`src/rtl/elevator_call_scheduler.sv`:
```
// rtl/elevator_call_scheduler.sv - SCAN call scheduler for a three-floor car
// Latches hall/car calls, sequences one-floor moves and times the door dwell.
module elevator_call_scheduler #(
  parameter int DOOR_CYCLES  = 4,
  parameter int MOVE_TIMEOUT = 64
) (
  input  logic       clk,
  input  logic       rst_n,
  input  logic       floor1_up,
  input  logic       floor2_down,
  input  logic       floor2_up,
  input  logic       floor3_down,
  input  logic       floor1_button,
  input  logic       floor2_button,
  input  logic       floor3_button,
  input  logic       move_done,
  output logic       move_req,
  output logic       move_up,
  output logic       floor_1_indi,
  output logic       floor_2_indi,
  output logic       floor_3_indi,
  output logic       door_open,
  output logic       dir_up,
  output logic [6:0] pending,
  output logic       fault
);

  localparam int DW = $clog2(DOOR_CYCLES + 1);
  localparam int TW = $clog2(MOVE_TIMEOUT + 1);
  localparam logic [DW-1:0] DOOR_LOAD = DW'(DOOR_CYCLES - 1);
  localparam logic [TW-1:0] TO_LAST   = TW'(MOVE_TIMEOUT - 1);

  // Call bit layout: {car3, car2, car1, dn3, dn2, up2, up1}
  localparam logic [6:0] M1   = 7'b0010001;
  localparam logic [6:0] M2   = 7'b0100110;
  localparam logic [6:0] M3   = 7'b1001000;
  localparam logic [6:0] UP2  = 7'b0000010;
  localparam logic [6:0] DN2  = 7'b0000100;
  localparam logic [6:0] CAR2 = 7'b0100000;

  typedef enum logic [2:0] {S_IDLE, S_MOVE, S_ARRIVE, S_DOOR, S_FAULT} state_t;

  state_t        state, state_n;
  logic [1:0]    floor, floor_n;
  logic [6:0]    pending_n, btn, p_set, s_fwd, s_rev, here_mask;
  logic          dir_n, move_up_n, above, below, flip_fwd, flip_rev;
  logic [DW-1:0] door_cnt, door_cnt_n;
  logic [TW-1:0] to_cnt, to_cnt_n;

  // Calls served by a stop at floor f heading in direction d; at floor 2 the
  // opposite hall call joins the set when nothing waits further along d.
  function automatic logic [6:0] serve_mask(input logic [1:0] f, input logic d,
                                            input logic beyond_up, input logic beyond_dn);
    logic [6:0] m;
    case (f)
      2'd1: m = M1;
      2'd3: m = M3;
      default: begin
        m = CAR2 | (d ? UP2 : DN2);
        if (d ? !beyond_up : !beyond_dn) m = m | (d ? DN2 : UP2);
      end
    endcase
    return m;
  endfunction

  assign btn   = {floor3_button, floor2_button, floor1_button,
                  floor3_down, floor2_down, floor2_up, floor1_up};
  assign p_set = pending | btn;

  always_comb begin
    here_mask = M3;
    above     = 1'b0;
    below     = |(pending & (M1 | M2));
    case (floor)
      2'd1: begin
        here_mask = M1;
        above     = |(pending & (M2 | M3));
        below     = 1'b0;
      end
      2'd2: begin
        here_mask = M2;
        above     = |(pending & M3);
        below     = |(pending & M1);
      end
      default: ;
    endcase
  end

  assign s_fwd    = serve_mask(floor, dir_up, above, below);
  assign s_rev    = serve_mask(floor, !dir_up, above, below);
  assign flip_fwd = |(s_fwd & p_set & (dir_up ? DN2 : UP2));
  assign flip_rev = |(s_rev & p_set & (dir_up ? UP2 : DN2));

  always_comb begin
    state_n    = state;
    floor_n    = floor;
    pending_n  = p_set;
    dir_n      = dir_up;
    move_up_n  = move_up;
    door_cnt_n = door_cnt;
    to_cnt_n   = to_cnt;
    case (state)
      S_IDLE: begin
        if (|(pending & here_mask)) begin
          state_n    = S_DOOR;
          door_cnt_n = DOOR_LOAD;
          // A call here that the current direction would not serve turns the car round.
          if (|(pending & s_fwd)) begin
            pending_n = p_set & ~s_fwd;
            dir_n     = dir_up ^ flip_fwd;
          end else begin
            pending_n = p_set & ~s_rev;
            dir_n     = !dir_up ^ flip_rev;
          end
        end else if ((dir_up && above) || (!dir_up && below) || above || below) begin
          state_n   = S_MOVE;
          to_cnt_n  = '0;
          dir_n     = (dir_up && above) || (!below && above);
          move_up_n = dir_n;
        end
      end
      S_MOVE: begin
        if (move_done) begin
          if ((floor == 2'd3 && move_up) || (floor == 2'd1 && !move_up)) begin
            state_n = S_FAULT;
          end else begin
            floor_n = move_up ? floor + 2'd1 : floor - 2'd1;
            state_n = S_ARRIVE;
          end
        end else if (to_cnt == TO_LAST) begin
          state_n = S_FAULT;
        end else begin
          to_cnt_n = to_cnt + TW'(1);
        end
      end
      S_ARRIVE: begin
        if (|(pending & s_fwd)) begin
          state_n    = S_DOOR;
          door_cnt_n = DOOR_LOAD;
          pending_n  = p_set & ~s_fwd;
          dir_n      = dir_up ^ flip_fwd;
        end else if (dir_up ? above : below) begin
          state_n   = S_MOVE;
          move_up_n = dir_up;
          to_cnt_n  = '0;
        end else begin
          state_n = S_IDLE;
        end
      end
      S_DOOR: begin
        // Presses for this stop are absorbed and hold the door for a full dwell.
        pending_n = p_set & ~s_fwd;
        dir_n     = dir_up ^ flip_fwd;
        if (|(btn & s_fwd)) begin
          door_cnt_n = DOOR_LOAD;
        end else if (door_cnt == '0) begin
          state_n = S_IDLE;
        end else begin
          door_cnt_n = door_cnt - DW'(1);
        end
      end
      S_FAULT: ;
      default: state_n = S_IDLE;
    endcase
  end

  always_ff @(posedge clk or negedge rst_n) begin
    if (!rst_n) begin
      state    <= S_IDLE;
      floor    <= 2'd1;
      pending  <= '0;
      dir_up   <= 1'b1;
      move_up  <= 1'b0;
      door_cnt <= '0;
      to_cnt   <= '0;
    end else begin
      state    <= state_n;
      floor    <= floor_n;
      pending  <= pending_n;
      dir_up   <= dir_n;
      move_up  <= move_up_n;
      door_cnt <= door_cnt_n;
      to_cnt   <= to_cnt_n;
    end
  end

  assign move_req     = (state == S_MOVE);
  assign door_open    = (state == S_DOOR);
  assign fault        = (state == S_FAULT);
  assign floor_1_indi = (floor == 2'd1);
  assign floor_2_indi = (floor == 2'd2);
  assign floor_3_indi = (floor == 2'd3);

endmodule

```
`config.mk`:
```
export PLATFORM = ihp-sg13g2
export DESIGN_NAME = elevator_call_scheduler
export DESIGN_NICKNAME = d
export VERILOG_FILES = /design/src/rtl/elevator_call_scheduler.sv
export SDC_FILE = /design/constraint.sdc
export NUM_CORES = 1
export LEC_CHECK = 0
export BUFFER_PORTS_ARGS = -buffer_cell sg13g2_buf_2
export CAP_MARGIN = 40
export CORE_MARGIN = 25
export CORE_UTILIZATION = 36
export CTS_CLUSTER_SIZE = 7
export DETAILED_ROUTE_END_ITERATION = 12
export PLACE_DENSITY = 0.65
export SLEW_MARGIN = 20
export SYNTH_ARGS = -nofsm -noshare
export SYNTH_HDL_FRONTEND = slang
export SYNTH_SLANG_ARGS = --single-unit
```
`constraint.sdc`:
```
create_clock -name clk -period 1.7 [get_ports clk]
set_clock_uncertainty 0.1 [all_clocks]
set_input_delay 0.17 -clock clk [delete_from_list [all_inputs] [get_ports clk]]
set_output_delay 0.17 -clock clk [all_outputs]
set_load 0.02 [all_outputs]
```
==> results of run 1 <==
[layout by cell type (no fill, tap or decap), drive strengths merged]
master,count
nor2,29
a21oi,19
dfrbpq,24
or2,8
xnor2,3
nor3,12
a21o,5
nand3,11
or3,3
a221oi,10
nand4,5
mux2,7
nand3b,3
and3,1
and2,11
xor2,2
a22oi,7
buf,52
nand2,16
nor2b,7
o21ai,14
and4,4
nor4,2
nand2b,12
or4,1
inv,9
[worst min-delay path, delay by kind of cell]
kind	cells	cell delay, ns
buffers and inverters	1	0.06
and+or+nand+nor	2	0.09
[path summary, 6_finish.rpt]
kind,slack (ns),endpoint,start
worst max-delay path,0.15,to_cnt[5]$_DFFE_PN0P_,pending[5]$_DFF_PN0_
worst min-delay path,0.05,pending[4]$_DFF_PN0_,floor1_button
worst max register to register,0.15,to_cnt[5]$_DFFE_PN0P_,pending[5]$_DFF_PN0_
max in group asynchronous,1.11,to_cnt[6]$_DFFE_PN0P_,rst_n
min in group asynchronous,0.08,to_cnt[2]$_DFFE_PN0P_,rst_n
worst min register to register,0.17,to_cnt[6]$_DFFE_PN0P_,to_cnt[6]$_DFFE_PN0P_
[power by group]
group / internal [W] / switching, W / total [W]
logic: 0.000678 / 0.000926 / 0.00160
registers: 0.00103 / 0.000154 / 0.00119
clock network: 0.000109 / 0.000129 / 0.000239
[per-layer routing]
layer | global-route usage | routed length (µm) | vias up
Metal1 | - | - | 945
Metal2 | 0.123 | 3740 | 812
Metal3 | 0.0677 | 2980 | 45
Metal4 | 0 | 235 | 2
Metal5 | 0 | 7 | -
[per-stage QoR]
step	utilization	setup slack, ns	hold WS, ns	cell area [µm²]	power, W
2_1_floorplan	-	0.268	0.155	3280	0.00236
3_3_place_gp	0.408	0.109	0.164	3520	0.00279
3_5_place_dp	0.408	0.0997	0.166	3520	0.00278
4_1_cts	0.416	0.0828	0.0460	3590	0.00303
5_1_grt	0.418	0.00101	0.0461	3600	0.00327
6_report	0.418	0.150	0.0546	3600	0.00303
[cell families (layout without fill, tap and decap cells)]
family / Yosys count / after routing / synth area share
multiplexers: 7 / 7 / 0.0387
flip-flops: 24 / 24 / 0.358
AO/OA/AOI/OAI: 55 / 55 / 0.178
AND/OR/NAND/NOR: 125 / 125 / 0.343
XOR/XNOR: 5 / 5 / 0.0221
buffers and inverters: 21 / 61 / 0.0597
[sequential cells by signal, summed over array words and instances (netlist names)]
signal,flops
dir_up,1
to_cnt,7
door_cnt,3
move_up,1
floor,2
pending,7
state,3
[area by class of cell]
type | count | share of cell area
clock buffer | 5 | 0.0202
sequential | 24 | 0.326
timing repair buffer | 47 | 0.108
inverter | 9 | 0.0141
multi-input combinational | 192 | 0.531
[repair_timing]
item                                    CTS  global route
setup buffers                             0             1
gates resized for setup                   0             2
endpoints found under the setup margin    0             5
==> flow_summary.toml, run 1 <==
[setup_path]
cp-start-kind = "register"
cp_slowest_cell = "or3_1"
crit_chain = "or3_1 > mux2_1 > a22oi_1 > and2_1 > nand3_1 > a21o_1"
critical_path_required_ns = 1.68
cp.buffers_inverters = 0
reg2reg_depth = 6
cp.depth = 6
path_delay_family = "simple AND/OR/NAND/NOR gates"
worstSetupEndpointType = "register"
critPathArrivalTime_ns = 1.53
crit_path_max_fanout = 8
path_class = "register to register"
slowest_delay_ns = 0.27

[timing]
timing.fmax_mhz = 645
tns_ns = 0
fin_crit_sh = 0.912
drv_fanout = 0
max_slew.worst_pin.slew_ns = 0.269
hold_viol_final = 0
rsz0062_at_grt = "false"
final_max_slew_viol_count = 0
fin_crit_ns = 1.55
setup_viol = 0
maxSlewHeadroom = 0.893

[logic_synthesis]
synth_nets = 247
synth_area_um2 = 3280
synth.yosys.seq_area_share = 0.358
avgSynthCellArea_um2 = 13.8
synth_top_area_cell = "dfrbpq_1"
yosysWarnings = 1
ys_types = 32
ys_ff_latch = 24
ys.flop_type = "dfrbpq_1"
synth.most_common_cell = "nor2_1"
synthesis.instances = 237
synth_common_cells = "28 x nor2_1, 24 x dfrbpq_1, 19 x a21oi_1"
synth_area_leaders = "dfrbpq_1 36%, nor2_1 6.2%, a21oi_1 5.3%"
synth_top_area_frac = 0.358

[clocking]
cts.sinks = 24
clockBufferDepth = 2
cts_hold_buf = 0
cts-root-buf = "buf_4"
cts_tree = "done"
cts.clk_slew.worst_paths_ns = 0.05
clk_latency_ns = 0.20
htreeDepth = 2
cts_made_buffers = 5

[routing]
dr_total_vias = 1804
ant_nets = 0
drt_first_iter_violations = 149
drc = 0
via_per_inst = 6.51
drt_pass1_iterations = 4
avgRoutedWirePerCell_um = 25.1
routed_wl_mm = 6.96

[global_route]
grtUsageTotal = 0.0459
antenna_found_initial = 0
grt_pass1_vias = 1790
grt_pass1_wl_mm = 11.3
overflow = 0
grt_max_degree = 9

[min_path]
holdCritPathClass = "input port to register"
hold_depth = 3

[placed_design]
hpwl_mm = 5.62
portBuffers = 24
routabilityCongestion = 0.488
dp.cells = 271

[finish]
nets = 289
n_fill_cell = 568
area_growth_pct = 9.73
stdcell_count = 277
drive_above_1_share = 0.130
multiInputGateArea_um2 = 1910
antenna_cells = 0
seqCellArea_um2 = 1180

[pwr]
power_density_nw_per_um2 = 842
irDropWorstVdd_mv = 6.28
leakage_nw = 323

[die]
ioPinCount = 25
dieArea_um2 = 21200
start_util = 0.381
row_count = 24
core_um2 = 8620
die_w_um = 145
tapCellCount = 0
die_h_um = 145

[job]
cap_violations = 0

[outcome]
outcome = "complete, no violations"
(Power assumes the default switching activity.)
==> run 2: changes to the inputs <==
==> constraint.sdc (replaced) <==
create_clock -name clk -period 1.85 [get_ports clk]
set_clock_uncertainty 0.1 [all_clocks]
set_input_delay 0.185 -clock clk [delete_from_list [all_inputs] [get_ports clk]]
set_output_delay 0.185 -clock clk [all_outputs]
set_load 0.02 [all_outputs]
==> flow_summary.toml, run 2 (synthesis gave the netlist of run 1 again) <==
[die]
ioPinCount = 25
start_util = 0.381
die_w_um = 145
die_h_um = 145
tapCellCount = 0
dieArea_um2 = 21200
core_um2 = 8620
row_count = 24

[clocking]
cts-root-buf = "buf_4"
clockBufferDepth = 2
cts_made_buffers = 5
cts.clk_slew.worst_paths_ns = 0.05
cts.sinks = 24
post_cts_resized = 0
clk_latency_ns = 0.20
postCtsSetupBuffers = 0
cts_hold_buf = 0
htreeDepth = 2
cts_tree = "done"

[routing]
drt_pass1_iterations = 4
ant_nets = 0
dr_total_vias = 1760
routed_wl_mm = 6.80
avgRoutedWirePerCell_um = 25.1
via_per_inst = 6.49
drc = 0
drt_first_iter_violations = 148

[placed_design]
routabilityCongestion = 0.482
post_dp_cell_area_um2 = 3480
portBuffers = 24
hpwl_mm = 5.52

[pwr]
irDropWorstVdd_mv = 6.60
intPower_w = 0.00165
seqPwrFrac = 0.393
power_density_nw_per_um2 = 772
leakage_nw = 328
comb_power_share = 0.527
p_sw_w = 0.00110
p_total_w = 0.00274
clockPowerShare = 0.080
p_sw_frac = 0.400

[setup_path]
r2r_slack_ns = 0.20
critPathArrivalTime_ns = 1.63
critical_path_required_ns = 1.83
crit_path_max_fanout = 7
path_class = "register to register"
cp-start-kind = "register"
reg2reg_depth = 7
worstSetupEndpointType = "register"

[min_path]
holdCritPathClass = "input port to asynchronous set/reset pin"

[timing]
setup_viol = 0
rsz0062_at_grt = "false"
timing.fmax_mhz = 607
drv_fanout = 0
fin_crit_ns = 1.65
tns_ns = 0
fin_crit_sh = 0.891
max_slew.worst_pin.slew_ns = 0.308
hold_viol_final = 0
maxSlewHeadroom = 0.877
final_max_slew_viol_count = 0

[finish]
area_growth_pct = 8.18
antenna_cells = 0
drive_above_1_share = 0.118
final_cell_mix = "28 x nor2_1, 24 x dfrbpq_1, 24 x buf_2"
top_regs = "pending x7, to_cnt x7"
final_area_um2 = 3550
layout_commonest_cell = "nor2_1"
nets = 283
n_fill_cell = 565

[outcome]
outcome = "complete, no violations"

[global_route]
overflow = 0
grt_max_degree = 9
grt_pass1_vias = 1803
grt_pass1_wl_mm = 11.2
antenna_found_initial = 0
grtUsageTotal = 0.0451

[job]
cap_violations = 0
==> run 2: worst max-delay path, cell delays in order, from the launching register on <==
cell      delay, ns
dfrbpq_1       0.26
nand2b_2       0.14
inv_2          0.05
a22oi_1        0.18
nand4_1        0.31
o21ai_1        0.23
a21oi_1        0.12
mux2_1         0.14
==> run 2: layer usage <==
layer	routed length (µm)	track usage	vias to the layer above	part of all wire
Metal1	-	-	934	-
Metal2	3690	0.117	785	0.54
Metal3	2930	0.0688	41	0.43
Metal4	178	0	0	0.026
Metal5	0	0	-	0
==> run 2: final timing paths <==
check,to,startpoint
max in group asynchronous,pending[3]$_DFF_PN0_,rst_n
min in group clk,pending[4]$_DFF_PN0_,floor1_button
worst min register to register,to_cnt[6]$_DFFE_PN0P_,to_cnt[6]$_DFFE_PN0P_
worst max register to register,dir_up$_DFFE_PN1P_,floor[0]$_DFFE_PN1P_
worst max-delay path,dir_up$_DFFE_PN1P_,floor[0]$_DFFE_PN1P_
worst min-delay path,state[2]$_DFFE_PN0P_,rst_n
==> run 2: per-stage QoR <==
stage	setup slack, ns	hold WS (ns)	cells	utilization
2_1_floorplan	0.418	0.155	237	-
3_3_place_gp	0.261	0.166	266	0.403
3_5_place_dp	0.249	0.165	266	0.403
4_1_cts	0.226	0.0633	271	0.412
5_1_grt	0.0523	0.0602	271	0.412
6_report	0.202	0.0655	271	0.412
==> run 2: cell type report <==
class                           instances  area [µm²]  share of cell area
Timing Repair Buffer                   41         341              0.0961
Clock buffer                            5        72.6              0.0204
Inverter                                9        50.8              0.0143
Multi-Input combinational cell        192        1910               0.538
Sequential cell                        24        1180               0.331
==> run 2: power by group through the flow <==
| stage | Sequential [W] | Clock [W] | Combinational (W) |
|---|---|---|---|
| 2_1_floorplan | 0.00108 | 0 | 0.00109 |
| 3_3_place_gp | 0.00108 | 0 | 0.00144 |
| 3_5_place_dp | 0.00109 | 0 | 0.00143 |
| 4_1_cts | 0.00108 | 0.000223 | 0.00144 |
| 5_1_grt | 0.00110 | 0.000243 | 0.00161 |
| 6_report | 0.00108 | 0.000218 | 0.00145 |
==> run 3: changes to the inputs <==
--- a/config.mk
+++ b/config.mk
@@ -7,12 +7,11 @@
 export LEC_CHECK = 0
 export BUFFER_PORTS_ARGS = -buffer_cell sg13g2_buf_2
 export CAP_MARGIN = 40
-export CORE_MARGIN = 25
 export CORE_UTILIZATION = 36
 export CTS_CLUSTER_SIZE = 7
 export DETAILED_ROUTE_END_ITERATION = 12
 export PLACE_DENSITY = 0.65
-export SLEW_MARGIN = 20
+export SETUP_SLACK_MARGIN = 0.15
 export SYNTH_ARGS = -nofsm -noshare
 export SYNTH_HDL_FRONTEND = slang
 export SYNTH_SLANG_ARGS = --single-unit
==> flow_summary.toml, run 3 (synthesis gave the netlist of run 1 again) <==
[outcome]
outcome = "complete, no violations"

[pwr]
power_density_nw_per_um2 = 780
irDropWorstVdd_mv = 7.97
leakage_nw = 322
p_total_w = 0.00281

[setup_path]
worstSetupEndpointType = "register"
critical_path_required_ns = 1.83
reg2reg_from = "floor[1]$_DFFE_PN0P_"
cp-start-kind = "register"
cp_slowest_cell = "dfrbpq_1"
path_class = "register to register"
crit_chain = "o21ai_1 > o21ai_1 > and4_1 > a21o_1 > nand3_1 > a21o_1"
critPathArrivalTime_ns = 1.55
startpoint = "floor[1]$_DFFE_PN0P_"
reg2reg_depth = 6
r2r_slack_ns = 0.28
crit_path_end = "to_cnt[4]$_DFFE_PN0P_"
crit_path_max_fanout = 8
slowest_delay_ns = 0.25
timing.rr.end = "to_cnt[4]$_DFFE_PN0P_"

[global_route]
grt_pass1_wl_mm = 11.4
grt_pass1_vias = 1895
grt_max_degree = 9
grtUsageTotal = 0.0582
overflow = 0
antenna_found_initial = 0

[timing]
rsz0062_at_grt = "false"
timing.fmax_mhz = 637
maxSlewHeadroom = 0.875
drv_fanout = 0
fin_crit_ns = 1.57
hold_viol_final = 0
fin_ws_ns = 0.281
fin_crit_sh = 0.848
setup_viol = 0
final_max_slew_viol_count = 0
tns_ns = 0
max_slew.worst_pin.slew_ns = 0.313

[die]
tapCellCount = 0
core_um2 = 8620
dieArea_um2 = 17000
ioPinCount = 25
row_count = 24
start_util = 0.381
die_h_um = 130
die_w_um = 130

[finish]
stdcell_count = 278
drive_above_1_share = 0.126
layout_commonest_cell = "nor2_1"
final_cell_mix = "28 x nor2_1, 27 x buf_2, 24 x dfrbpq_1"
n_fill_cell = 571
nets = 290
top_regs = "pending x7, to_cnt x7"
antenna_cells = 0
area_growth_pct = 9.90

[clocking]
cts_tree = "done"
cts_made_buffers = 5
cts.sinks = 24
cts-root-buf = "buf_4"
clk_latency_ns = 0.20
cts.clk_slew.worst_paths_ns = 0.05
htreeDepth = 2
cts_hold_buf = 0
clockBufferDepth = 2

[placed_design]
routabilityCongestion = 0.481
hpwl_mm = 5.45
dpl_worst_slack_ns = 0.262
portBuffers = 24
dp.cells = 267

[routing]
via_per_inst = 6.65
drt_first_iter_violations = 110
routed_wl_mm = 6.93
ant_nets = 0
drt_pass1_iterations = 4
avgRoutedWirePerCell_um = 24.9
drc = 0
dr_total_vias = 1850

[min_path]
holdCritPathClass = "input port to register"

[job]
cap_violations = 0
run 3: cell types whose count changed in the layout (fill, tap and decap cells not counted):
cell / delta
buf_1: +4
buf_2: +3
run 3: repair_timing:
item	CTS	global route
setup buffers	0	6
gates resized for setup	0	0
endpoints found under the setup margin	0	9
run 3: layout make-up:
cell class	count	area (µm²)	area share
multi-input combinational	192	1910	0.530
sequential	24	1180	0.326
timing repair buffer	48	397	0.110
clock buffer	5	72.6	0.0201
inverter	9	50.8	0.0141
run 3: worst min path at each step:
stage / start / to / slack (ns) / depth (start not counted)
2_1_floorplan: to_cnt[6]$_DFFE_PN0P_ / to_cnt[6]$_DFFE_PN0P_ / 0.15 / 1
3_3_place_gp: to_cnt[6]$_DFFE_PN0P_ / to_cnt[6]$_DFFE_PN0P_ / 0.16 / 1
3_5_place_dp: to_cnt[6]$_DFFE_PN0P_ / to_cnt[6]$_DFFE_PN0P_ / 0.17 / 1
4_1_cts: floor3_button / pending[6]$_DFF_PN0_ / 0.05 / 3
5_1_grt: floor1_button / pending[4]$_DFF_PN0_ / 0.06 / 3
6_report: floor3_button / pending[6]$_DFF_PN0_ / 0.06 / 3
run 3: power breakdown:
part	switching, W	total [W]	internal [W]
clock	0.000119	0.000220	0.000100
sequential	0.000140	0.00109	0.000951
combinational	0.000862	0.00150	0.000639
total	0.00112	0.00281	0.00169
run 3: metrics by stage:
stage / instance area (µm²) / util / hold WS (ns)
finish: 3610 / 0.418 / 0.0623
CTS: 3560 / 0.413 / 0.0505
floorplan: 3280 / - / 0.155
detailed placement: 3490 / 0.404 / 0.166
global placement: 3490 / 0.404 / 0.164
global route: 3610 / 0.418 / 0.0573
run 3: critical path, delay by kind of cell (launching register included):
kind | cells | cell delay, ns
and+or+nand+nor | 2 | 0.39
DFF | 1 | 0.25
AOI/OAI and AO/OA | 4 | 0.71
run 3: layer usage:
metal   global-route usage  part of all wire  wire [µm]
Metal2               0.153              0.50       3450
Metal3              0.0872              0.44       3080
Metal4             0.00110             0.057        395
Metal5                   0                 0          0
